[src/rtl/md_issue_ctrl.sv]
// Issue/hazard controller in front of the multiply/divide unit: registers MD
// operands into the MDU, interlocks EX while the MDU is occupied, muxes HI/LO.
module md_issue_ctrl #(
   parameter int unsigned TIMEOUT   = 16,
   parameter bit          DIV0_SKIP = 1'b1
) (
   input  logic        clk,
   input  logic        reset,
   input  logic        op_valid,
   input  logic [2:0]  op,
   input  logic [31:0] rs_val,
   input  logic [31:0] rt_val,
   input  logic        mdu_busy,
   input  logic [31:0] mdu_hi,
   input  logic [31:0] mdu_lo,
   output logic        mdu_start,
   output logic [5:0]  mdu_op,
   output logic [31:0] mdu_d1,
   output logic [31:0] mdu_d2,
   output logic        stall,
   output logic [31:0] mf_data,
   output logic        div0,
   output logic        err
);

   localparam int unsigned DATA_W  = 32;
   localparam int unsigned FUNCT_W = 6;
   localparam int unsigned CNT_W   = 8;

   localparam logic [2:0] OP_MULT  = 3'd0;
   localparam logic [2:0] OP_MULTU = 3'd1;
   localparam logic [2:0] OP_DIV   = 3'd2;
   localparam logic [2:0] OP_DIVU  = 3'd3;
   localparam logic [2:0] OP_MTHI  = 3'd4;
   localparam logic [2:0] OP_MTLO  = 3'd5;
   localparam logic [2:0] OP_MFLO  = 3'd7;

   localparam logic [FUNCT_W-1:0] FN_NONE = 6'h00;
   localparam logic [FUNCT_W-1:0] FN_MTHI = 6'h11;
   localparam logic [FUNCT_W-1:0] FN_MTLO = 6'h13;
   localparam logic [FUNCT_W-1:0] FN_MULT = 6'h18;

   localparam logic [CNT_W-1:0] CNT_LAST = CNT_W'(TIMEOUT - 1);

   typedef enum logic [1:0] {
      S_IDLE,
      S_LAUNCH,
      S_WAIT
   } state_e;

   state_e              state_q, state_d;
   logic                start_q, start_d;
   logic [FUNCT_W-1:0]  funct_q, funct_d;
   logic [DATA_W-1:0]   d1_q, d1_d;
   logic [DATA_W-1:0]   d2_q, d2_d;
   logic                is_md_q, is_md_d;
   logic [CNT_W-1:0]    cnt_q, cnt_d;
   logic                err_q, err_d;
   logic                div0_q, div0_d;

   // State and output registers
   always_ff @(posedge clk) begin
      if (reset) begin
         state_q <= S_IDLE;
         start_q <= 1'b0;
         funct_q <= FN_NONE;
         d1_q    <= '0;
         d2_q    <= '0;
         is_md_q <= 1'b0;
         cnt_q   <= '0;
         err_q   <= 1'b0;
         div0_q  <= 1'b0;
      end else begin
         state_q <= state_d;
         start_q <= start_d;
         funct_q <= funct_d;
         d1_q    <= d1_d;
         d2_q    <= d2_d;
         is_md_q <= is_md_d;
         cnt_q   <= cnt_d;
         err_q   <= err_d;
         div0_q  <= div0_d;
      end
   end

   // Next-state and issue logic
   always_comb begin
      state_d = state_q;
      start_d = start_q;
      funct_d = funct_q;
      d1_d    = d1_q;
      d2_d    = d2_q;
      is_md_d = is_md_q;
      cnt_d   = cnt_q;
      err_d   = err_q;
      div0_d  = 1'b0;

      unique case (state_q)
         S_IDLE: begin
            if (op_valid) begin
               case (op)
                  OP_MULT, OP_MULTU, OP_DIV, OP_DIVU: begin
                     if (DIV0_SKIP && op[1] && (rt_val == '0)) begin
                        div0_d = 1'b1;
                     end else begin
                        d1_d    = rs_val;
                        d2_d    = rt_val;
                        funct_d = FN_MULT | FUNCT_W'(op[1:0]);
                        start_d = 1'b1;
                        is_md_d = 1'b1;
                        state_d = S_LAUNCH;
                     end
                  end
                  OP_MTHI, OP_MTLO: begin
                     d1_d    = rs_val;
                     funct_d = (op == OP_MTHI) ? FN_MTHI : FN_MTLO;
                     start_d = 1'b0;
                     is_md_d = 1'b0;
                     state_d = S_LAUNCH;
                  end
                  default: ;
               endcase
            end
         end
         S_LAUNCH: begin
            // Clear funct so the MDU does not keep re-applying MTHI/MTLO
            start_d = 1'b0;
            funct_d = FN_NONE;
            cnt_d   = '0;
            state_d = is_md_q ? S_WAIT : S_IDLE;
         end
         S_WAIT: begin
            if (cnt_q != '1) begin
               cnt_d = cnt_q + CNT_W'(1);
            end
            // BUSY is not yet valid on the first WAIT edge; completion beats timeout
            if (!mdu_busy && (cnt_q != '0)) begin
               state_d = S_IDLE;
            end else if (cnt_q == CNT_LAST) begin
               err_d   = 1'b1;
               state_d = S_IDLE;
            end
         end
         default: state_d = S_IDLE;
      endcase
   end

   assign stall     = op_valid && (state_q != S_IDLE);
   assign mf_data   = (op == OP_MFLO) ? mdu_lo : mdu_hi;

   assign mdu_start = start_q;
   assign mdu_op    = funct_q;
   assign mdu_d1    = d1_q;
   assign mdu_d2    = d2_q;
   assign div0      = div0_q;
   assign err       = err_q;

endmodule

[config.mk]
export PLATFORM = asap7
export DESIGN_NAME = md_issue_ctrl
export DESIGN_NICKNAME = d
export VERILOG_FILES = /design/src/rtl/md_issue_ctrl.sv
export SDC_FILE = /design/constraint.sdc
export NUM_CORES = 1
export LEC_CHECK = 0
export BUFFER_PORTS_ARGS = -buffer_cell BUFx2_ASAP7_75t_R
export CAP_MARGIN = 20
export CELL_PAD_IN_SITES_DETAIL_PLACEMENT = 1
export CELL_PAD_IN_SITES_GLOBAL_PLACEMENT = 1
export CORE_AREA = 1 1 19.7 10.6
export CORNER = TC
export DETAILED_ROUTE_END_ITERATION = 16
export DIE_AREA = 0 0 20.7 11.6
export HOLD_SLACK_MARGIN = 6.0
export PLACE_DENSITY_LB_ADDON = 0.12
export REMOVE_ABC_BUFFERS = 1
export SYNTH_ARGS = -nofsm -noshare
export SYNTH_HDL_FRONTEND = slang
export SYNTH_SLANG_ARGS = --single-unit
[constraint.sdc]
# times in ps, capacitances in fF
create_clock -name clk -period 400 [get_ports clk]
set_input_delay 120 -clock clk [delete_from_list [all_inputs] [get_ports clk]]
set_output_delay 120 -clock clk [all_outputs]
set_load 0.5 [all_outputs]
==> metrics.md, run 1 <==
| Metric | Value |
|---|---|
| Post-DP HPWL | 1481 µm |
| Worst-margin pin slew | 105.7 ps |
| Final hold violations | 0 |
| Final setup viols | 0 |
| # nets final | between 800 and 900 |
| Final wirelength | 1847 µm |
| DRT Pass-1 Iters | 3 |
| Final Util | 45.42% |
| Worst slew margin | 66.96% |
| Longest Clk Path Bufs | 2 |
| Tot GR Track Use | between 9 and 10% |
| Detail Route M3 WL | 721 µm |
| Period utilisation layout | between 90 and 100% |
| Largest net degree at the start of global routing | 36 |
| CP arrival | 272 ps |
| Distinct cells, synth | 28 |
| Post-synth top area cell | DFFHQNx1 |
| CTS clk-pin slew, worst paths | roughly 23 ps |
| Length of routed M4 wiring | 233 µm |
| Port Buf Inserts | 238 |
| Max Slew Vio Count | 0 |
| First-pass GRT wire length | 2765 µm |
| WS Path Type | in2out |
| CTS buffer count | 9 |
| Drt wl/cell | roughly 2.3 µm |
| Final min period | 392.1 ps |
| Required @ worst endpoint | ~280 ps |
| Synthesis-to-finish area growth | 37.26% |
| Most frequent cells in the layout | BUFx2 (239), AO21x1 (103), INVx1 (83) |
| Worst-Skew Late Latency | between 60 and 70 ps |
| Die ar. | between 200 and 250 µm² |
| Root Buffer | BUFx4 |
| Vias in the first global route | 5441 |
| RSZ-0062 raised after global routing | no |
| CP endpoint kind | primary output |
| Htree depth | 3 |
| Fill count | 1239 |
| Leak | 0.07668 µW |
| Remaining antenna violation count | 0 |
| Hold WC Path Type | reg2reg |
| Cells after Synth | 485 |
| Clock skew | ~3.3 ps |
| Most common cell after layout, fill and taps aside | BUFx2 |
| Share of cells above drive strength 1 | between 50% and 60% |
| Register area share after synthesis | between 40% and 50% |
| Die W | slightly above 20 µm |
| Die H | 11.60 µm |
| DRT iter0 DRCs | 118 |
| Initial Util | 33.09% |
| # IOs | between 200 and 250 |
| Syn avg cell area | 0.1201 µm² |
| Max FO, Critical Path | 28 |
| Yosys top cell area share | between 40% and 50% |
| Vias per inst | 7.034 |
| Row count | 35 |
| Clk sinks | between 80 and 90 |
| Status | complete, no violations |
| Drt drc | 0 |
| Cell Area, Synth | 58.26 µm² |
| Hold Buf Count CTS | 0 |
| CTS tree | built |
| Pwr per Cell Area | just over 7000 mW/mm² |
| Total power | about 580 µW |
| Startpoint types | primary input |
| Final GP Congestion | 0.5637 |
| Core area | 176.1 µm² |
| VDD IR max | approximately 0.0022 V |
| Via count | 5592 |
| Diode count | 0 |
| Achievable Freq | 2550 MHz |
| Congestion Overflow GR | 0 |
| Flops & latches, synth | around 80 |
| Yosys Warn Count | 1 |
| R2R setup slack | 119 ps |
| Maxcap violations | 0 |
| M2 WL | between 700 and 800 µm |
| Postcts setup bufs | 0 |
| Area contributors post-synth | DFFHQNx1 (41%), AO21x1 (15%), OA211x2 (14%) |
[synth_stat cells, drive strengths merged]
| cell | count |
|---|---|
| AO21 | 103 |
| INV | 84 |
| DFFHQN | 81 |
| OA211 | 68 |
| BUF | 40 |
| AND2 | 39 |
| OR3 | 11 |
| OR4 | 11 |
| NAND2 | 9 |
| AND3 | 6 |
| AND4 | 5 |
| AOI21 | 5 |
| NOR2 | 5 |
| OR2 | 3 |
| OR5 | 3 |
| AOI211 | 2 |
| OA21 | 2 |
| OAI21 | 2 |
| XNOR2 | 2 |
| AND5 | 1 |
| AO32 | 1 |
| NOR3 | 1 |
| TIELO | 1 |
[worst max-delay path, cell delays in order]
cell     delay, ps
BUFx2           22
NAND2x1         16
OR2x2           31
BUFx12f         22
AO21x1          28
BUFx2           20
[path summary, 6_finish.rpt]
path,start,end,cells after the start
worst max-delay path,op[2],mf_data[15],6
worst max register to register,state_q[0],mdu_d2[4],5
worst min-delay path,err,err,1
worst min register to register,err,err,1
[flip-flops by register name, indices dropped and copies added, names as in the netlist]
register / count
mdu_d1: 32
mdu_d2: 32
cnt_q: 8
mdu_op: 4
state_q: 2
div0: 1
err: 1
is_md_q: 1
[through the flow]
step / setup TNS (ps) / instances / cell area [µm²] / worst slack, ps / hold slack [ps]
finish: 0 / 795 / 79.97 / 7.901 / 54.16
floorplan: -12406 / 446 / 54.91 / -188.2 / 50.97
global placement: -56.94 / 780 / 77.23 / -2.414 / 53.86
detailed placement: -170.3 / 780 / 77.23 / -4.898 / 53.63
CTS: -10.90 / 795 / 79.21 / -1.824 / 54.43
global route: 0 / 795 / 79.97 / 6.665 / 55.66
[logic make-up (layout without fill, tap and decap cells)]
group,Yosys count,in the layout,synth area share (%)
simple gates,94,94,15.07
buf+inv,124,363,12.14
xor+xnor,2,2,0.5506
other cells,1,2,0.07508
compound gates,183,183,31.63
flops,81,81,40.54
[metal layers]
metal / vias up / global-route usage, % / part of all wire (%)
M6: 0 / 0 / 0
M2: 2895 / 20.85 / 41
M3: 419 / 15.15 / 39
M7: - / 0 / 0
M1: 2119 / - / -
M5: 0 / 3.463 / 6.9
M4: 159 / 5.386 / 13
[power breakdown]
part / leakage, µW / internal, µW / switching [µW] / total [µW]
combinational: 0.0559 / 83.0 / 55.6 / 139
sequential: 0.0182 / 260 / 5.95 / 266
clock: 0.00258 / 91.7 / 81.2 / 173
[what timing repair did]
action / CTS / global route
setup endpoints to repair: 13 / 32
gates cloned: 0 / 1
hold endpoints to repair: 0 / 0
pin swaps: 0 / 2
gates resized for setup: 0 / 13
[area by class of cell]
cell class                 instances  area, µm²  share of cell area (%)
multi-input combinational        279      27.99                   35.00
sequential                        81      23.62                   29.54
tap                               70      2.041                   2.552
tie                                2    0.08748                  0.1094
clock buffer                      15      1.983                   2.479
timing repair buffer             264      20.56                   25.71
inverter                          84      3.689                   4.613
(Power assumes the default switching activity.)
==> run 2: changes to the inputs <==
--- a/config.mk
+++ b/config.mk
@@ -5,14 +5,15 @@
 export SDC_FILE = /design/constraint.sdc
 export NUM_CORES = 1
 export LEC_CHECK = 0
+export ABC_AREA = 1
 export BUFFER_PORTS_ARGS = -buffer_cell BUFx2_ASAP7_75t_R
 export CAP_MARGIN = 20
 export CELL_PAD_IN_SITES_DETAIL_PLACEMENT = 1
 export CELL_PAD_IN_SITES_GLOBAL_PLACEMENT = 1
-export CORE_AREA = 1 1 19.7 10.6
+export CORE_AREA = 2 2 21.3 11.9
 export CORNER = TC
 export DETAILED_ROUTE_END_ITERATION = 16
-export DIE_AREA = 0 0 20.7 11.6
+export DIE_AREA = 0 0 23.3 13.9
 export HOLD_SLACK_MARGIN = 6.0
 export PLACE_DENSITY_LB_ADDON = 0.12
 export REMOVE_ABC_BUFFERS = 1
==> constraint.sdc (replaced) <==
# times in ps, capacitances in fF
create_clock -name clk -period 400 [get_ports clk]
set_input_delay 80 -clock clk [delete_from_list [all_inputs] [get_ports clk]]
set_output_delay 80 -clock clk [all_outputs]
set_load 0.5 [all_outputs]
==> run 2 against run 1 <==
  * Clock-buffer cell count decreased by 1
  * Via count decreased by 5.4%
  * Sequential cell count unchanged
  * Critical path depth unchanged
  * Clock power increased by 2%
  * Area after synthesis increased by 14%
  * Sequential share of layout area decreased by 1.8 points
  * Critical path type unchanged
==> metrics.md, run 2 <==
| Metric | Value |
|---|---|
| VDD IR max | 0.002171 V |
| Syn avg cell area | 0.1175 µm² |
| Final setup viols | 0 |
| Postcts setup bufs | 0 |
| Post-DP HPWL | 1683 µm |
| Row count | 36 |
| CP endpoint kind | primary output |
| Htree depth | 3 |
| Synthesis-to-finish area growth | 28.75% |
| Worst slew margin | between 40% and 50% |
| Synth cell count leaders | INVx1 (116), NOR2x1 (83), DFFHQNx1 (81) |
| Pwr per Cell Area | 7039 mW/mm² |
| Hold Buf Count CTS | 0 |
| Vias in the first global route | between 5000 and 6000 |
| Flops & latches, synth | 81 |
| Diode count | 0 |
| Root Buffer | BUFx4 |
| Congestion Overflow GR | 0 |
| Clk sinks | a little over 80 |
| Vias per inst | 6.124 |
| RSZ-0062 raised after global routing | no |
| Yosys top cell area share | 35.69% |
| R2R setup slack | 118 ps |
| Area contributors post-synth | DFFHQNx1 (36%), NOR2x1 (11%), INVx1 (7.7%) |
| Die H | around 14 µm |
| DRT Pass-1 Iters | 3 |
| Maxcap violations | 0 |
| Drt drc | 0 |
| Remaining antenna violation count | 0 |
| CTS buffer count | 9 |
| Worst-Skew Late Latency | around 66 ps |
| Final min period | 349.4 ps |
| Worst-margin pin slew | 160.3 ps |
| Largest net degree at the start of global routing | 72 |
| Distinct cells, synth | 28 |
| Final hold violations | 0 |
| Asr flop ratio synth | 0% |
| Startpoint types | primary input |
| Max FO, Critical Path | 32 |
| Dpl cells | 848 |
| Clock skew | 4.606 ps |
| Die W | 23.30 µm |
| CTS tree | built |
| Main synth FF type | DFFHQNx1 |
| Max Slew Vio Count | 0 |
| Drt wl/cell | about 2.3 µm |
| Placed inst area | between 80 and 90 µm² |
| Leak | 0.07163 µW |
| Final wirelength | 1991 µm |
| Tot GR Track Use | 7.411% |
| Most common cell after layout, fill and taps aside | BUFx2 |
| Yosys Warn Count | 1 |
| Post-layout instance area | 85.21 µm² |
| Share of cells above drive strength 1 | 46.09% |
| Period utilisation layout | 87.34% |
| Final GP Congestion | 0.5334 |
| Core area | 186.9 µm² |
| Required @ worst endpoint | 320 ps |
| Cell Area, Synth | 66.18 µm² |
| WS Path Type | in2out |
| # nets final | 922 |
| Status | complete, no violations |
| # IOs | 241 |
| Register area share after synthesis | a little over a third |
| Total negative slack | 0 ps |
| Hold WC Path Type | in2reg |
| Cells after Synth | 563 |
| Final Util | between 40% and 50% |
| Fill count | roughly 1400 |
| Post-synth top area cell | DFFHQNx1 |
| First-pass GRT wire length | 2979 µm |
| Initial Util | 35.42% |
| Die ar. | 323.9 µm² |
| Achievable Freq | between 2000 and 3000 MHz |
| CTS clk-pin slew, worst paths | 27 ps |
| Post-CTS sizing | 0 |
| Finished Layout Cells | 864 |
| Most frequent cells in the layout | BUFx2 (239), INVx1 (115), NOR2x1 (83) |
| CP arrival | 269 ps |
| Longest Clk Path Bufs | 2 |
| Port Buf Inserts | between 200 and 250 |
| Via count | 5291 |
| Count leader, synth | INVx1 |
| DRT iter0 DRCs | 80 |
run 2: layer usage:
layer	wire (µm)	track usage [%]
M7	0	0
M6	0	0
M5	229	4.870
M4	264	5.899
M3	814	12.88
M2	682	13.39
run 2: final cells by class:
type	count	area, µm²	share of cell area (%)
multi-input combinational	330	33.90	39.78
sequential	81	23.62	27.72
timing repair buffer	245	18.25	21.42
inverter	118	5.205	6.109
tap	72	2.100	2.464
clock buffer	14	1.866	2.190
clock inverter	2	0.1750	0.2053
tie	2	0.08748	0.1027
run 2: cells by family after synthesis:
| kind of cell | synth area share (%) |
|---|---|
| flops | 35.69 |
| compound gates | 20.07 |
| xor+xnor | 0.2423 |
| buf+inv | 13.02 |
| other cells | 0.06609 |
| simple gates | 30.91 |
run 2: path summary, 6_finish.rpt:
kind	to	startpoint	cells after the start
setup reg to reg	cnt_q[0]	cnt_q[0]	7
hold / removal	mdu_d1[0]	rs_val[0]	3
hold reg to reg	mdu_d1[22]	mdu_d1[22]	2
setup / recovery	mf_data[31]	op[1]	6
run 2: report_power, final:
part	internal (µW)	switching (µW)	total (µW)
sequential	259	10.4	270
clock	89.8	87.0	177
combinational	82.7	70.4	153
run 2: worst max-delay path, cell delays in order:
cell and delay [ps]:
BUFx2 20, AND3x1 34, BUFx3 55, NOR2x1 23, AO21x1 25, BUFx2 19
run 2: per-stage QoR:
| stage | total power (µW) | setup slack [ps] | hold slack (ps) |
|---|---|---|---|
| after detailed placement | 435.1 | 50.84 | 68.60 |
| final | 599.8 | 50.64 | 32.80 |
| after floorplan | 374.5 | -53.31 | 65.60 |
| after global routing | 621.5 | 41.58 | 29.45 |
| after global placement | 432.9 | 55.53 | 68.44 |
| after CTS | 606.6 | 50.84 | 30.87 |
==> run 3: changes to the inputs <==
--- a/config.mk
+++ b/config.mk
@@ -15,7 +15,7 @@
 export DETAILED_ROUTE_END_ITERATION = 16
 export DIE_AREA = 0 0 23.3 13.9
 export HOLD_SLACK_MARGIN = 6.0
-export PLACE_DENSITY_LB_ADDON = 0.12
+export PLACE_DENSITY = 0.85
 export REMOVE_ABC_BUFFERS = 1
 export SYNTH_ARGS = -nofsm -noshare
 export SYNTH_HDL_FRONTEND = slang
==> run 3 against run 2 <==
  * Cell count unchanged
  * Clock skew increased by 0.36 ps
  * Global-route usage decreased by 0.29 points
  * Non-clock buffer count unchanged
  * Via count increased by 1.2%
  * Sequential share of layout area decreased by 0.18 points
  * First-iteration DRC count increased by 16%
  * Clock-buffer cell count unchanged
  * Worst hold slack got worse by 0.23 ps
  * Clock power increased by 22%
  * Sequential power about the same
==> metrics.md, run 3 (synthesis gave the netlist of run 2 again) <==
| Metric | Value |
|---|---|
| Root Buffer | BUFx4 |
| Length of routed M4 wiring | 327 µm |
| Final Util | 45.90% |
| CP arrival | 266 ps |
| Clk sinks | 81 |
| Via count | 5353 |
| CTS buffer count | 9 |
| Hold_ws | 32.57 ps |
| Leak | between 0.07 and 0.08 µW |
| CP endpoint kind | primary output |
| Final wirelength | 1941 µm |
| DRT Pass-1 Iters | 3 |
| Congestion Overflow GR | 0 |
| Register area | 23.62 µm² |
| Post-CTS sizing | 0 |
| Core area | 186.9 µm² |
| Synthesis-to-finish area growth | 29.61% |
| Fill count | 1326 |
| Hold WC Path Type | in2reg |
| Final hold violations | 0 |
| Port Buf Inserts | 238 |
| Max Slew Vio Count | 0 |
| Vias per inst | 6.196 |
| Longest Clk Path Bufs | 2 |
| Most frequent cells in the layout | BUFx2 (240), INVx1 (115), NOR2x1 (83) |
| RSZ-0062 raised after global routing | no |
| # nets final | about 920 |
| CTS clk-pin slew, worst paths | 28 ps |
| Row count | 36 |
| Die W | 23.30 µm |
| Pwr per Cell Area | between 7000 and 8000 mW/mm² |
| Remaining antenna violation count | 0 |
| Die ar. | 323.9 µm² |
| Drt wl/cell | 2.247 µm |
| Status | complete, no violations |
| Final GP Congestion | about 0.57 |
| Most common cell after layout, fill and taps aside | BUFx2 |
| Worst-margin pin slew | 133.7 ps |
| Maxcap violations | 0 |
| # IOs | about 240 |
| Post-DP HPWL | approximately 1600 µm |
| Postcts setup bufs | 0 |
| Diode count | 0 |
| First-pass GRT wire length | slightly below 3000 µm |
| CTS tree | built |
| WS Path Type | in2out |
| Required @ worst endpoint | about 320 ps |
| Vias in the first global route | 5217 |
| Share of cells above drive strength 1 | 46.09% |
| Tot GR Track Use | 7.123% |
| Final setup viols | 0 |
| Worst slack, placed | 57.41 ps |
| Initial Util | 35.42% |
| VDD IR max | 0.002365 V |
| Final min period | 346.0 ps |
| Largest net degree at the start of global routing | 65 |
| Detail Route M3 WL | 742 µm |
| Multi-input logic area | 33.90 µm² |
| Htree depth | 3 |
| Drt drc | 0 |
| Worst-Skew Late Latency | 67 ps |
| Clock skew | 4.963 ps |
| M2 WL | roughly 690 µm |
| Period utilisation layout | 86.50% |
| Setup WS post-layout | 54.01 ps |
| Worst slew margin | 58.22% |
| DRT iter0 DRCs | 93 |
| Achievable Freq | 2890 MHz |
| Die H | around 14 µm |
| Startpoint types | primary input |
| Max FO, Critical Path | 64 |
| Hold Buf Count CTS | 0 |
run 3: area by class of cell:
| class | instances | area share [%] |
|---|---|---|
| clock inverter | 2 | 0.2720 |
| inverter | 118 | 6.068 |
| sequential | 81 | 27.54 |
| timing repair buffer | 245 | 21.28 |
| tie | 2 | 0.1020 |
| multi-input combinational | 330 | 39.52 |
| clock buffer | 14 | 2.771 |
| tap | 72 | 2.448 |
run 3: worst max-delay path, cell delays in order:
cell	delay, ps
BUFx2	21
AND3x1	30
BUFx6f	51
NOR2x1	23
AO21x1	25
BUFx2	19
run 3: power by group:
group | internal (µW) | switching [µW]
sequential | 259 | 10.6
clock | 123 | 92.4
combinational | 82.3 | 70.2
total | 465 | 173
run 3: worst paths after layout:
kind | from | end | slack (ps) | cells past startpoint
max | op[2] | mf_data[20] | 54 | 6
min | rs_val[24] | mdu_d1[24] | 33 | 3
max reg2reg | cnt_q[0] | cnt_q[0] | 121 | 7
min reg2reg | is_md_q | is_md_q | 68 | 2
run 3: routing by layer:
metal | vias up | track usage, % | share of wire (%)
M2 | 2660 | 13.77 | 36
M7 | - | 0 | 0
M1 | 2162 | - | -
M6 | 0 | 0 | 0
M3 | 358 | 11.59 | 38
M5 | 0 | 3.671 | 9.1
M4 | 173 | 6.668 | 17
run 3: stage by stage:
step	power [µW]	setup TNS [ps]	instances	area, µm²
6_report	638.1	0	864	85.77
4_1_cts	643.0	0	864	85.77
2_1_floorplan	374.5	-2769	531	62.80
3_3_place_gp	432.1	0	848	83.16
3_5_place_dp	434.0	0	848	83.16
5_1_grt	657.5	0	864	85.77
